[src/rtl/multi_pulse_stretcher.sv]
// Multi-channel pulse stretcher: each trigger on a[i] produces a len-cycle pulse on b[i],
// optionally retriggerable, with an optional cooldown window after each pulse.
module multi_pulse_stretcher #(
  parameter int CH     = 4,
  parameter int CW     = 4,
  parameter int GAP    = 2,
  parameter int RETRIG = 1,
  parameter int EDGE   = 0
) (
  input  logic          clk,
  input  logic          rst,
  input  logic          en,
  input  logic          clr,
  input  logic [CH-1:0] a,
  input  logic [CW-1:0] len,
  output logic [CH-1:0] b,
  output logic [CH-1:0] done,
  output logic          busy
);

  typedef enum logic [1:0] {IDLE, HOLD, COOL} state_t;

  localparam logic [CW-1:0] GAP_LOAD = (GAP > 0) ? CW'(GAP - 1) : '0;

  logic [CH-1:0] a_prev_reg;
  logic [CH-1:0] trig;
  logic [CH-1:0] active_next;
  logic          len_ok;
  logic [CW-1:0] len_m1;
  logic          busy_reg;

  assign len_ok = |len;
  assign len_m1 = len - CW'(1);
  assign trig   = (EDGE != 0) ? (a & ~a_prev_reg) : a;
  assign busy   = busy_reg;

  // Edge history tracks a every cycle, independent of en and clr.
  always_ff @(posedge clk or negedge rst) begin
    if (!rst) begin
      a_prev_reg <= '0;
      busy_reg   <= 1'b0;
    end else begin
      a_prev_reg <= a;
      busy_reg   <= |active_next;
    end
  end

  generate
    for (genvar gi = 0; gi < CH; gi++) begin : g_ch
      state_t        state_reg, state_next;
      logic [CW-1:0] cnt_reg, cnt_next;
      logic          b_reg, b_next;
      logic          done_reg, done_next;

      always_ff @(posedge clk or negedge rst) begin
        if (!rst) begin
          state_reg <= IDLE;
          cnt_reg   <= '0;
          b_reg     <= 1'b0;
          done_reg  <= 1'b0;
        end else begin
          state_reg <= state_next;
          cnt_reg   <= cnt_next;
          b_reg     <= b_next;
          done_reg  <= done_next;
        end
      end

      always_comb begin
        state_next = state_reg;
        cnt_next   = cnt_reg;
        b_next     = b_reg;
        done_next  = 1'b0;
        if (clr) begin
          state_next = IDLE;
          cnt_next   = '0;
          b_next     = 1'b0;
        end else if (en) begin
          case (state_reg)
            IDLE: begin
              if (trig[gi] && len_ok) begin
                state_next = HOLD;
                cnt_next   = len_m1;
                b_next     = 1'b1;
              end
            end
            HOLD: begin
              // A reload on the terminal count wins, so the pulse stays unbroken.
              if ((RETRIG != 0) && trig[gi] && len_ok) begin
                cnt_next = len_m1;
                b_next   = 1'b1;
              end else if (cnt_reg != '0) begin
                cnt_next = cnt_reg - CW'(1);
              end else begin
                b_next    = 1'b0;
                done_next = 1'b1;
                if (GAP > 0) begin
                  state_next = COOL;
                  cnt_next   = GAP_LOAD;
                end else begin
                  state_next = IDLE;
                end
              end
            end
            COOL: begin
              if (cnt_reg != '0) cnt_next = cnt_reg - CW'(1);
              else               state_next = IDLE;
            end
            default: begin
              state_next = IDLE;
              cnt_next   = '0;
              b_next     = 1'b0;
            end
          endcase
        end
      end

      assign active_next[gi] = (state_next != IDLE);
      assign b[gi]           = b_reg;
      assign done[gi]        = done_reg;
    end
  endgenerate

endmodule

[config.mk]
export PLATFORM = ihp-sg13g2
export DESIGN_NAME = multi_pulse_stretcher
export DESIGN_NICKNAME = d
export VERILOG_FILES = /design/src/rtl/multi_pulse_stretcher.sv
export SDC_FILE = /design/constraint.sdc
export NUM_CORES = 1
export LEC_CHECK = 0
export BUFFER_PORTS_ARGS = -buffer_cell sg13g2_buf_2
export CORE_UTILIZATION = 61
export DETAILED_ROUTE_END_ITERATION = 6
export GPL_ROUTABILITY_DRIVEN = 0
export PLACE_DENSITY = 0.82
export SYNTH_ARGS = -nofsm -noshare
export SYNTH_HDL_FRONTEND = slang
export SYNTH_SLANG_ARGS = --single-unit
export TNS_END_PERCENT = 1
[constraint.sdc]
create_clock -name clk -period 1.55 [get_ports clk]
set_clock_uncertainty 0.05 [all_clocks]
set_input_delay 0.3875 -clock clk [delete_from_list [all_inputs] [get_ports clk]]
set_output_delay 0.3875 -clock clk [all_outputs]
set_load 0.005 [all_outputs]
Yosys cells after proc, flatten, opt, wreduce, memory -nomap -nowiden
Index checks and enable logic that the tools add are counted.
Widths: inputs -> output; s select.
{"block": "op_classes", "mux": 100, "n_reduce_logical": 27, "addsub": 5, "eq_ne": 24}
{"op": "$mux 4", "n": 24}
{"op": "$mux 2", "n": 24}
{"op": "$pmux 4 s3", "n": 4}
{"op": "$mux 1", "n": 40}
{"op": "$ne 3x3->1 const B", "n": 8}
{"op": "$pmux 2 s3", "n": 4}
{"op": "$sub 4x1->4 const B", "n": 5}
{"op": "$ne 4x4->1 const B", "n": 4}
{"op": "$reduce_and 4->1", "n": 4}
{"op": "$reduce_bool 4->1", "n": 4}
{"op": "$pmux 1 s3", "n": 4}
{"op": "$reduce_and 3->1", "n": 4}
{"op": "$reduce_bool 2->1", "n": 5}
{"op": "$eq 2x1->1 const B", "n": 4}
{"op": "$eq 2x2->1 const B", "n": 4}
{"op": "$logic_not 2->1", "n": 4}
{"op": "$ne 2x2->1 const B", "n": 4}
{"op": "$reduce_or 4->1", "n": 2}
{"op": "$logic_and 1x1->1", "n": 4}
{"block": "word_totals", "in_bits": 12, "wordCells": 173, "regBits": 33}

Depth between registers and ports, before layout
Gate-level depths: netlist of the first run.
{"block": "logic_depth", "word_depth": 8, "ltp_mapped": 8, "depth_no_buf": 5}

Least setup slack after synthesis of the first run
Ideal clock, no wire load.
{"block": "synth_timing", "path_kind": "input port to flip-flop", "start": "input len[0]", "end": "register g_ch[3].cnt_reg[2]", "setup_ns": 0.117, "t_arrival_ns": 1.278, "t_required_ns": 1.383, "slack_ns": 0.105, "path_stages": 8, "path_cell_list": "buf_8 -> or4_1 -> buf_4 -> buf_8 -> a221oi_1 -> nor2_1 -> o21ai_1 -> a21o_1"}
{"block": "synth_via", "elab_chain_len": 6, "word_cells_on_any_way": 10}
{"element": "from (decl)", "line_no": "15", "text": "input logic [CW-1:0] len,"}
{"element": "branches (longest 6 deep; another with $sub 4x1->4)"}
{"element": "to (signal assigned)", "line_no": "63", "text": "cnt_reg <= cnt_next;"}
{"element": "to (decl)", "line_no": "51", "text": "logic [CW-1:0] cnt_reg, cnt_next;"}
Parallel ways; which one is timed is not known. The select of a mux whose other input is x is not followed.
A chain may end at the register's enable or synchronous reset.

Final worst setup path of the first run
{"block": "layout_timing", "start": "input len[0]", "end": "register g_ch[2].cnt_reg[2]"}
{"block": "layout_via", "elab_chain_len": 6, "word_cells_on_any_way": 10}
{"element": "branches (longest 6 deep; another with $sub 4x1->4)"}
{"element": "to (signal assigned)", "line_no": "63"}
{"element": "to (decl)", "line_no": "51"}
Parallel ways; which one is timed is not known. The select of a mux whose other input is x is not followed.

==> impl.org, run 1 <==
** Synthesis
- Flip-flop cell with the highest count after synthesis :: dfrbpq_1
- For this run, the number of Yosys warnings is 1.
- Net count after synthesis :: between 300 and 400
- The netlist uses 30 different library cells.
- Cells after Synth :: 340
- #FFs+latches synth :: 33
- Syn Area/Cell :: ~13 sq um
- The mapped netlist covers around 4500 sq um.
- The share of the Yosys chip area taken by registers is a little over a third.

** CTS
- Clock latency on the worst-skew pair :: 0.23 ns
- TritonCTS built the clock tree.
- Count of H-tree levels built during CTS :: 3
- Maximum clock path buffer count :: 2
- Post-CTS repair changed the size of 0 cells.
- After clock tree synthesis, the clock-pin slew on the worst setup and hold paths is roughly 0.040 ns.
- CTS saw 33 sinks.
- For this design, the CTS-stage hold fixing added 0 buffers.
- Post-CTS setup repair buffer count :: 0
- CTS placed an instance of buf_4 at the clock tree root.
- Total CTS buffers :: 9

** Drt
- After detailed routing, the average wire length per cell comes to about 22 microns.
- Vias per Instance :: approximately 6.7
- After the first detailed-routing iteration, the DRC count stood at 189.
- The routed layout has 2603 vias.
- The first detailed-routing pass ran for 4 iterations.
- DRC violation count after routing :: 0
- For this block, the routed nets add up to 8730 microns of wire.
- The detail route stage leaves a number of antenna-violating nets equal to 0.

** Hold path
- Cell depth of the worst min-delay path :: 2
- The worst hold path belongs to the class reg -> reg.
- The worst hold path begins at g_ch[0].b_reg$_DFFE_PN0P_.
- The path with the worst hold slack has its endpoint at g_ch[0].b_reg$_DFFE_PN0P_.

** Critical path
- Measured in cells, the most critical reg-to-reg path has a length of 5.
- Type of origin of the critical path :: input pin
- The worst setup path is captured at a register.
- By startpoint and endpoint, the worst setup path is classified as in -> reg.
- Data on the critical path arrives at its endpoint at 1.40 ns.
- In this run the critical register-to-register path is captured at g_ch[0].cnt_reg[2]$_DFFE_PN0P_.
- Worst-case register-to-register setup slack :: 0.24 ns
- Worst path required time :: 1.61 ns
- The worst register-to-register path begins at g_ch[0].cnt_reg[1]$_DFFE_PN0P_.
- Crit Path Max Fanout :: 8

** STA
- Setup slack closes at 0.208 ns.
- The number of max-fanout violations in the final report was 0.
- Crit path time final :: 1.34 ns
- Final count of pins violating max slew :: 0
- Highest achievable clock rate :: 745 MHz
- Max-Slew Margin vs Limit :: 85.7%
- Setup violations remaining at the end of the flow were counted as 0.
- Share of the cycle needed by the critical path after routing :: between 80 and 90%
- Hold violation count in the final report :: 0
- Worst-margin pin slew :: 0.360 ns
- RSZ-0062 raised after global routing :: false

** Run
- Reported max-cap violation count :: 0

** Global routing
- The initial antenna violation count came to 0.
- Global-route wire length before repair :: 14300 microns
- Metal2 track demand over resource in global routing :: 22.3%
- For this run, global-route usage on Metal3 was measured as 13.5%.
- The number of global-route vias before repair was 2475.
- Pin count of the biggest net entering global routing :: 9
- GRT Resource Usage Total :: 8.68%
- For this run, global-route usage on Metal4 was measured as 0%.
- Highest-utilization routing layer at the global route stage :: Metal2
- Global routing finished with a remaining overflow of 0.

** Final layout
- The register with the most flip-flops in the layout has 16 of them.
- Compared with the post-synthesis result, the final layout area differs by 8.75%.
- NumNets Final :: 397
- Fill cells in the final layout number around 370.
- Antenna cell count :: 0
- Cells with a size suffix above 1 make up 9.23% of the layout.
- At the end of the flow the core is filled with cells to 69.0%.

** Die
- The flow inserted 0 tap cells.
- From bottom edge to top edge, the die measures between 100 and 150 microns.
- Once the floorplan was initialized, standard cells occupied 63.4% of the core.
- Die Area :: 14600 sq um
- Core box area :: 7070 sq um
- I/O pin total :: 21
- Die Width :: ~120 microns
- Number of standard-cell rows in the floorplan :: 22

** Power
- Sequential Power Share :: 61.0%
- Clock network fraction of total power :: 20.6%
- Cell internal power was estimated by the tool at 1.63 mW.
- For this design the total switching power over the nets is around 500 uW.
- Per report_power, the combinational group accounts for 18.4% of the total.
- Maximum resistive drop on vdd :: 5.59 mV
- Switching power as a share of total power :: 23.5%
- The analysis attributes to cell leakage a power of 158 nW.
- In this run the power density over the cells is 437 nW/um^2.

** Place
- During placement, the flow inserted port buffers numbering 20.
- Worst Setup Slack post-DPL :: -0.0152 ns
- Hpwl dp :: 6810 microns

** Outcome
- Outcome :: finished, final reports clean
[power groups by stage]
stage | Sequential [mW] | Clock, mW | Combinational, mW
global route | 1.31 | 0.487 | 0.436
global placement | 1.31 | 0 | 0.374
CTS | 1.30 | 0.450 | 0.386
finish | 1.30 | 0.440 | 0.391
floorplan | 1.29 | 0 | 0.279
detailed placement | 1.31 | 0 | 0.385
[placed cells by master (no fill, tap or decap)]
cell type,Yosys,final
o21ai_1,45,45
a21oi_1,39,39
buf_1,22,39
dfrbpq_1,33,33
nor2_1,32,32
inv_1,19,26
nand2_1,24,24
buf_2,1,23
nand3_1,17,17
a21o_1,17,17
nor3_1,14,14
nand2b_1,11,11
nor4_1,10,10
a22oi_1,10,10
buf_4,3,10
or4_1,6,6
nor2b_1,6,6
a221oi_1,6,6
and2_1,4,4
nand4_1,4,4
or2_1,4,4
or3_1,2,2
xor2_1,2,2
nor4_2,1,1
nor2b_2,1,1
or3_2,1,1
xnor2_1,1,1
nand3b_1,1,1
mux2_1,1,1
[routing by layer]
metal,share of wire [%],vias to the layer above,wire (microns)
Metal5,0.69,-,60
Metal3,44,105,3800
Metal4,6.4,4,558
Metal1,-,1323,-
Metal2,49,1171,4310
[final cells by class]
| class | count | area (sq um) | area share (%) |
|---|---|---|---|
| Multi-Input combinational cell | 259 | 2480 | 50.8 |
| Clock buffer | 9 | 131 | 2.68 |
| Sequential cell | 33 | 1620 | 33.2 |
| Clock inverter | 7 | 38.1 | 0.782 |
| Timing Repair Buffer | 63 | 506 | 10.4 |
| Inverter | 19 | 103 | 2.12 |
[per-stage QoR]
step / std cells / cell area, sq um / total power [mW] / hold slack, ns / setup TNS [ns]
floorplan: 340 / 4480 / 1.57 / 0.241 / 0
global placement: 374 / 4700 / 1.68 / 0.255 / 0
detailed placement: 374 / 4700 / 1.70 / 0.256 / -0.0292
CTS: 390 / 4870 / 2.13 / 0.267 / 0
global route: 390 / 4870 / 2.23 / 0.264 / 0
finish: 390 / 4870 / 2.13 / 0.266 / 0
[synthesized netlist by cell type (10+ instances only)]
master / instances / area share, %
nor4_1: 10 / 2.4
nand2_1: 24 / 3.9
a22oi_1: 10 / 2.4
nand2b_1: 11 / 2.2
a21o_1: 17 / 4.8
dfrbpq_1: 33 / 36
a21oi_1: 39 / 7.9
nand3_1: 17 / 3.4
o21ai_1: 45 / 9.1
buf_1: 22 / 3.6
nor3_1: 14 / 2.8
inv_1: 19 / 2.3
nor2_1: 32 / 5.2
[kinds of logic (layout without fill, tap and decap cells)]
group,after synthesis,in the layout,share of synthesized area [%]
compound gates,117,117,26.2
xor+xnor,3,3,0.972
buf+inv,48,98,8.63
flops,33,33,36.1
mux,1,1,0.405
simple gates,138,138,27.7
[worst max-delay path, cell delays in order]
cell,delay [ns]
buf_2,0.09
or4_1,0.23
buf_2,0.12
a221oi_1,0.30
o21ai_1,0.11
a21oi_1,0.09
a21o_1,0.07
[worst max-delay path by stage]
stage	cells after the start	end	start
floorplan	8	g_ch[3].cnt_reg[2]$_DFFE_PN0P_	len[0]
global placement	7	g_ch[2].cnt_reg[1]$_DFFE_PN0P_	len[0]
detailed placement	7	g_ch[2].cnt_reg[2]$_DFFE_PN0P_	len[0]
CTS	7	g_ch[2].cnt_reg[2]$_DFFE_PN0P_	len[0]
global route	7	g_ch[2].cnt_reg[0]$_DFFE_PN0P_	len[0]
finish	7	g_ch[2].cnt_reg[2]$_DFFE_PN0P_	len[0]
Power figures use the tool's default switching activity.
==> inputs of run 2 (changes only) <==
==> constraint.sdc (replaced) <==
create_clock -name clk -period 1.55 [get_ports clk]
set_clock_uncertainty 0.05 [all_clocks]
set_input_delay 0 -clock clk [delete_from_list [all_inputs] [get_ports clk]]
set_output_delay 0 -clock clk [all_outputs]
set_load 0.005 [all_outputs]
==> run 2 against run 1 <==
  * Core utilization fell by 0.31 points
  * Sequential cell count did not move
  * Global-route usage fell by 0.11 points
  * Critical path depth fell by 1
  * Hold slack got worse by 0.25 ns
  * Routed wire length fell by 1.2%
  * Sequential share of layout area rose by 0.15 points
  * Die area did not move
  * Non-clock buffer count fell by 5
  * Combinational power barely moved
  * Largest power group unchanged
  * Highest routed layer unchanged
==> impl.org, run 2 (synthesized netlist as in run 1, its figures left out) <==
** STA
- Highest achievable clock rate :: 718 MHz (was 745 MHz)
- Worst-margin pin slew :: 0.372 ns (was 0.360 ns)
- The final worst-path cycle share was 89.9% (was 86.6%).
- RSZ-0062 raised after global routing: false (unchanged).
- The relative max-transition margin is 85.2% (was 85.7%).
- The shortest clock period the worst path allows after layout came to 1.39 ns (was 1.34 ns).
- The number of max-slew violations in the final report came to 0 (unchanged).
- Final sum of negative setup slack :: 0 ns (unchanged)
- The number of failing hold endpoints at the final stage was 0 (unchanged).
- Setup-failing EPs final :: 0 (unchanged)
- The number of max-fanout violations in the final report was 0 (unchanged).
- The post-route worst setup slack came to 0.157 ns (was 0.208 ns).

** CTS
- Count of H-tree levels built during CTS :: 3 (unchanged)
- Clock root cell :: buf_4 (unchanged)
- CTS clock-pin slew for the worst setup and hold paths :: 0.04 ns (about the same)
- TritonCTS clock tree :: built (unchanged)
- Cells resized by post-CTS repair :: 0 (unchanged)
- Post-CTS setup repair buffer count :: 0 (unchanged)
- Clock Sinks :: 33 (unchanged)
- Clock latency on the worst-skew pair :: 0.23 ns (about the same)
- Total CTS buffers :: 9 (unchanged)
- The deepest clock path buffer count is 2 (unchanged).

** Drt
- The routed length per instance is 22.4 microns (about the same).
- The total iterations of the first detailed-routing run is 4 (unchanged).
- DRC violation count after routing :: 0 (unchanged)
- Routed vias :: 2599 (was 2603)
- Remaining antenna violation count after routing :: 0 (unchanged)
- Vias per Instance :: 6.75 (was 6.67)
- Detailed-route wire length :: 8620 microns (was 8730 microns)
- Drt initial violations :: 266 (was 189)
- The wire length on Metal4 was 438 microns (was 558 microns).
- The total length of routed Metal3 wires came to 3780 microns (was 3800 microns).
- Total routed wire length on the Metal2 layer :: 4390 microns (was 4310 microns)

** Critical path
- Crit Path Max Fanout :: 7 (was 8)
- The arrival time at the worst endpoint is 1.44 ns (was 1.40 ns).
- Critical path start-end classification :: reg -> reg (was in -> reg)
- CP endpoint kind :: register (unchanged)
- Type of origin of the critical path :: register (was input pin)
- Worst path required time :: 1.60 ns (was 1.61 ns)

** Die
- The area of the die was 14600 sq um (unchanged).
- The standard cell core area is 7070 sq um (unchanged).
- The vertical die dimension was 121 microns (unchanged).
- I/O pin total :: 21 (unchanged)
- Count of inserted tapcells :: 0 (unchanged)
- Effective utilization at floorplan :: 63.4% (unchanged)
- Die Width :: 121 microns (unchanged)
- Number of standard-cell rows in the floorplan :: 22 (unchanged)

** Final layout
- Post-synthesis to final-layout area growth :: 8.26% (was 8.75%)
- Max reg flops :: 16 (unchanged)
- The antenna diode instance count was 0 (unchanged).
- Count of non-filler cells in the finished layout :: 385 (was 390)
- Proportion of layout cells with a drive suffix above 1 :: 8.31% (was 9.23%)
- The most common library cell in the layout ignoring fill and taps is o21ai_1 (unchanged).
- Commonest cells after routing, fill and taps aside :: 45 x o21ai_1, 39 x a21oi_1, 35 x buf_1 (was 45 x o21ai_1, 39 x a21oi_1, 39 x buf_1)
- The net total in the final layout was 392 (was 397).

** Hold path
- Min-Delay Path Class :: in -> reg (was reg -> reg)

** Power
- The leakage power is 159 nW (was 158 nW).
- The highest ir drop seen on vdd came to 3.04 mV (was 5.59 mV).
- The power per standard cell area is 438 nW/um^2 (was 437 nW/um^2).

** Global routing
- Global-route wire length before repair :: 14200 microns (was 14300 microns)
- The initial antenna violation count is 0 (unchanged).
- Total congestion overflow :: 0 (unchanged)
- The number of global-route vias before repair came to 2452 (was 2475).
- The maximum number of pins on one net before global-route repair came to 9 (unchanged).
- The total routing usage reported by global routing was 8.58% (was 8.68%).

** Place
- The detailed placer's ending HPWL was 6460 microns (was 6810 microns).
- Count of placed standard cells including taps :: 366 (was 374)
- Number of port buffers :: 20 (unchanged)
- The pre-CTS worst setup slack is 0.276 ns (was -0.0152 ns).

** Outcome
- Outcome :: finished, final reports clean (unchanged)

** Run
- Reported max-cap violation count :: 0 (unchanged)
run 2: changes by cell type in the layout (fill, tap and decap cells not counted), sizes merged:
cell / change
buf: -8
dlygate4sd3: +3
run 2: critical path, cell delays in order (launching register included):
cell and delay [ns]:
dfrbpq_1 0.23, buf_1 0.13, buf_1 0.13, nor2_1 0.09
nand4_1 0.14, dlygate4sd3_1 0.42, a21oi_1 0.09
run 2: area by class of cell:
cell class	instances	area, sq um
clock inverters	7	38.1
repair buffers	58	484
inverters	19	103
fillers	370	2220
flip-flops and latches	33	1620
multi-input cells	259	2480
clock buffers	9	131
run 2: path summary, 6_finish.rpt:
| check | from | depth (start not counted) | endpoint | slack [ns] |
|---|---|---|---|---|
| max in group asynchronous | rst | 4 | g_ch[0].cnt_reg[1]$_DFFE_PN0P_ | 0.62 |
| min | clr | 4 | g_ch[0].cnt_reg[3]$_DFFE_PN0P_ | 0.02 |
| min reg2reg | g_ch[0].b_reg$_DFFE_PN0P_ | 2 | g_ch[0].b_reg$_DFFE_PN0P_ | 0.27 |
| max reg2reg | g_ch[1].state_reg[1]$_DFF_PN0_ | 6 | g_ch[1].cnt_reg[3]$_DFFE_PN0P_ | 0.16 |
| max | g_ch[1].state_reg[1]$_DFF_PN0_ | 6 | g_ch[1].cnt_reg[3]$_DFFE_PN0P_ | 0.16 |
| min in group asynchronous | rst | 2 | g_ch[2].cnt_reg[0]$_DFFE_PN0P_ | 0.31 |
run 2: through the flow:
step           power, mW  util (%)  instance area, sq um  hold WS [ns]
2_1_floorplan       1.57         -                  4480        0.0470
3_3_place_gp        1.67      65.6                  4630         0.171
3_5_place_dp        1.68      65.6                  4630         0.171
4_1_cts             2.13      68.6                  4850       0.00206
5_1_grt             2.23      68.6                  4850       0.00555
6_report            2.12      68.6                  4850        0.0154
run 2: what timing repair did:
item | in CTS | in global routing
endpoints found under the setup margin | 0 | 0
hold buffers | 3 | 0
endpoints found under the hold margin | 6 | 0
run 2: routing by layer:
metal | vias to the layer above | track usage, % | share of wire (%)
Metal1 | 1317 | - | -
Metal5 | - | 0 | 0.10
Metal4 | 2 | 0 | 5.1
Metal2 | 1184 | 22.2 | 51
Metal3 | 96 | 13.2 | 44
run 2: report_power, final:
part / total (mW) / switching [mW] / internal, mW
Clock: 0.439 / 0.213 / 0.226
Combinational: 0.388 / 0.231 / 0.157
Sequential: 1.30 / 0.0521 / 1.25
Total: 2.12 / 0.496 / 1.63
==> inputs of run 3 (changes only) <==
--- a/config.mk
+++ b/config.mk
@@ -10,6 +10,7 @@
 export DETAILED_ROUTE_END_ITERATION = 6
 export GPL_ROUTABILITY_DRIVEN = 0
 export PLACE_DENSITY = 0.82
+export RECOVER_POWER = 25
 export SYNTH_ARGS = -nofsm -noshare
 export SYNTH_HDL_FRONTEND = slang
 export SYNTH_SLANG_ARGS = --single-unit
==> run 3 against run 2 <==
  * Global-route usage unchanged
  * Sequential power hardly changed
  * Die area stayed put
  * First-iteration DRC count down 6.4%
  * Critical path type unchanged
  * Combinational power about the same
  * Register-to-register slack about the same
  * Design area is 0.37% lower
  * Count of clock-buffer cells in the layout stayed put
  * Fmax is 0.41% lower
  * Via count grew 1.1%
  * Largest cell class unchanged
  * Core utilization shrank 0.26 points
==> impl.org, run 3 (synthesized netlist as in run 1, its figures left out) <==
** STA
- Slack of the critical path :: 0.151 ns (was 0.157 ns)
- Worst-margin pin slew :: 0.352 ns (was 0.372 ns)
- Final-layout worst hold slack :: 0.0153 ns (was 0.0154 ns)
- Final count of pins violating max slew :: 0 (unchanged)
- RSZ-0062 raised after global routing: false (unchanged).
- The relative max-transition margin is 86.0% (was 85.2%).
- The final-layout setup total negative slack came to 0 ns (unchanged).
- The achievable clock frequency came to 715 MHz (was 718 MHz).
- The number of max-fanout violations in the final report was 0 (unchanged).
- The final worst-path cycle share came to 90.3% (was 89.9%).
- The number of failing hold endpoints at the final stage came to 0 (unchanged).
- Setup-failing EPs final :: 0 (unchanged)
- Crit path time final :: 1.40 ns (was 1.39 ns)

** Place
- Worst Setup Slack post-DPL :: 0.276 ns (unchanged)
- The number of I/O port buffers was 20 (unchanged).
- The detailed placer's ending HPWL came to 6460 microns (unchanged).
- Placed Area :: 4630 sq um (unchanged)

** Drt
- Detailed-route wire length :: 8630 microns (was 8620 microns)
- DRC violation count after routing :: 0 (unchanged)
- The via count was 2627 (was 2599).
- Remaining antenna violation count after routing :: 0 (unchanged)
- The per-cell via count in the routed design was 6.82 (was 6.75).
- Initial DRT Pass Iterations :: 4 (unchanged)
- Routed wirelength normalized by instance count :: 22.4 microns (about the same)
- The number of DRC markers after the initial detailed-route iteration is 249 (was 266).

** Final layout
- Proportion of layout cells with a drive suffix above 1 :: 5.71% (was 8.31%)
- Commonest cells after routing, fill and taps aside: 45 x o21ai_1, 45 x buf_1, 39 x a21oi_1 (was 45 x o21ai_1, 39 x a21oi_1, 35 x buf_1).
- Max reg flops :: 16 (unchanged)
- The growth of design area from synthesis to finish came to 7.86% (was 8.26%).
- Post-Layout Inst Area :: 4830 sq um (was 4850 sq um)
- Antenna cell count :: 0 (unchanged)
- Number of filler cells placed in the layout :: 371 (was 370)
- The net total in the final layout is 392 (unchanged).

** Global routing
- Metal2 track demand over resource in global routing :: 22.2% (unchanged)
- Total congestion overflow :: 0 (unchanged)
- The global-route track usage on Metal4 came to 0% (unchanged).
- Number of antenna violations at the first check in global routing :: 0 (unchanged)
- The fraction of Metal3 tracks used by global routing is 13.2% (unchanged).
- Number of global-route vias before repair :: 2452 (unchanged)
- The maximum number of pins on one net before global-route repair was 9 (unchanged).
- The first-pass GRT wire length was 14200 microns (unchanged).
- GRT Resource Usage Total :: 8.58% (unchanged)
- Highest-utilization routing layer at the global route stage :: Metal2 (unchanged)

** Critical path
- Worst R2R End :: g_ch[1].cnt_reg[3]$_DFFE_PN0P_ (unchanged)
- The nature of the critical path startpoint is a register (unchanged).
- The worst setup path category is reg -> reg (unchanged).
- Arrival time at the worst endpoint :: 1.45 ns (was 1.44 ns)
- The required time at the worst-slack endpoint is 1.60 ns (about the same).
- Worst-case register-to-register setup slack :: 0.15 ns (was 0.16 ns)
- Depth of the worst register-to-register path :: 6 (unchanged)
- Crit Path Max Fanout :: 7 (unchanged)
- The capturing element type of the critical path is a register (unchanged).
- Reg-to-Reg Start :: g_ch[1].state_reg[1]$_DFF_PN0_ (unchanged)

** CTS
- Clock Sinks :: 33 (unchanged)
- The number of buffers added by the clock tree synthesis step is 9 (unchanged).
- The cell chosen for the clock root is buf_4 (unchanged).
- The clock transition at the register clock pins on the worst setup and hold paths after CTS is 0.04 ns (about the same).
- The number of instances resized during post-cts repair came to 0 (unchanged).
- The CTS tree is built (unchanged).
- Clock latency on the worst-skew pair :: 0.23 ns (about the same)
- The H-tree level count is 3 (unchanged).
- Maximum clock path buffer count :: 2 (unchanged)

** Hold path
- Worst hold path endpoint :: g_ch[0].cnt_reg[3]$_DFFE_PN0P_ (unchanged)
- The hold path depth was 4 (unchanged).
- Start point of the worst min-delay path :: clr (unchanged)
- Min-Delay Path Class :: in -> reg (unchanged)

** Die
- Count of inserted tapcells :: 0 (unchanged)
- The width of the die was 121 microns (unchanged).
- I/O pin total :: 21 (unchanged)
- Floorplan die height :: 121 microns (unchanged)
- Number of standard-cell rows in the floorplan :: 22 (unchanged)
- Core box area :: 7070 sq um (unchanged)
- Die Area :: 14600 sq um (unchanged)
- Effective utilization at floorplan :: 63.4% (unchanged)

** Run
- Reported max-cap violation count :: 0 (unchanged)

** Power
- The highest ir drop seen on vdd is 3.03 mV (was 3.04 mV).
- The leakage power is 159 nW (about the same).
- The power per standard cell area is 439 nW/um^2 (was 438 nW/um^2).

** Outcome
- Outcome :: finished, final reports clean (unchanged)
==> run 3: cell count changes in the layout (fill, tap and decap cells not counted) <==
cell	change
buf_1	+10
buf_2	-10
==> run 3: worst max path at each step <==
| stage | startpoint | to | slack, ns |
|---|---|---|---|
| final | g_ch[1].state_reg[1]$_DFF_PN0_ | g_ch[1].cnt_reg[3]$_DFFE_PN0P_ | 0.15 |
| after global placement | g_ch[1].cnt_reg[0]$_DFFE_PN0P_ | g_ch[1].cnt_reg[2]$_DFFE_PN0P_ | 0.32 |
| after CTS | g_ch[1].state_reg[1]$_DFF_PN0_ | g_ch[1].cnt_reg[3]$_DFFE_PN0P_ | 0.21 |
| after detailed placement | g_ch[1].cnt_reg[0]$_DFFE_PN0P_ | g_ch[1].cnt_reg[2]$_DFFE_PN0P_ | 0.28 |
| after floorplan | g_ch[1].cnt_reg[0]$_DFFE_PN0P_ | g_ch[1].cnt_reg[2]$_DFFE_PN0P_ | 0.40 |
| after global routing | g_ch[1].state_reg[1]$_DFF_PN0_ | g_ch[1].cnt_reg[3]$_DFFE_PN0P_ | 0.07 |
==> run 3: worst max-delay path: stages, from the launching register on <==
cell,delay (ns)
dfrbpq_1,0.23
buf_1,0.13
buf_1,0.13
nor2_1,0.09
nand4_1,0.14
dlygate4sd3_1,0.42
a21oi_1,0.09
==> run 3: final cells by class <==
type / instances / area [sq um] / area share (%)
Clock inverter: 7 / 38.1 / 0.789
Clock buffer: 9 / 131 / 2.70
Multi-Input combinational cell: 259 / 2480 / 51.3
Timing Repair Buffer: 58 / 466 / 9.65
Sequential cell: 33 / 1620 / 33.5
Inverter: 19 / 103 / 2.14
==> run 3: where the power goes <==
group,total (mW),internal (mW),switching (mW)
Clock,0.440,0.226,0.214
Sequential,1.30,1.25,0.0523
Combinational,0.385,0.153,0.232
Total,2.12,1.62,0.498
==> run 3: repair_timing <==
action,CTS,global route
hold buffers,3,0
endpoints found under the hold margin,6,0
setup buffers,0,0
==> run 3: per-stage QoR <==
stage          instances  power, mW  utilization (%)
3_5_place_dp         366       1.68             65.6
6_report             385       2.12             68.4
4_1_cts              385       2.13             68.6
5_1_grt              385       2.23             68.4
2_1_floorplan        340       1.57                -
3_3_place_gp         366       1.67             65.6
==> run 3: metal layers <==
layer	vias up	routed length [microns]
Metal1	1316	-
Metal2	1217	4470
Metal3	92	3780
Metal4	2	363
Metal5	-	15
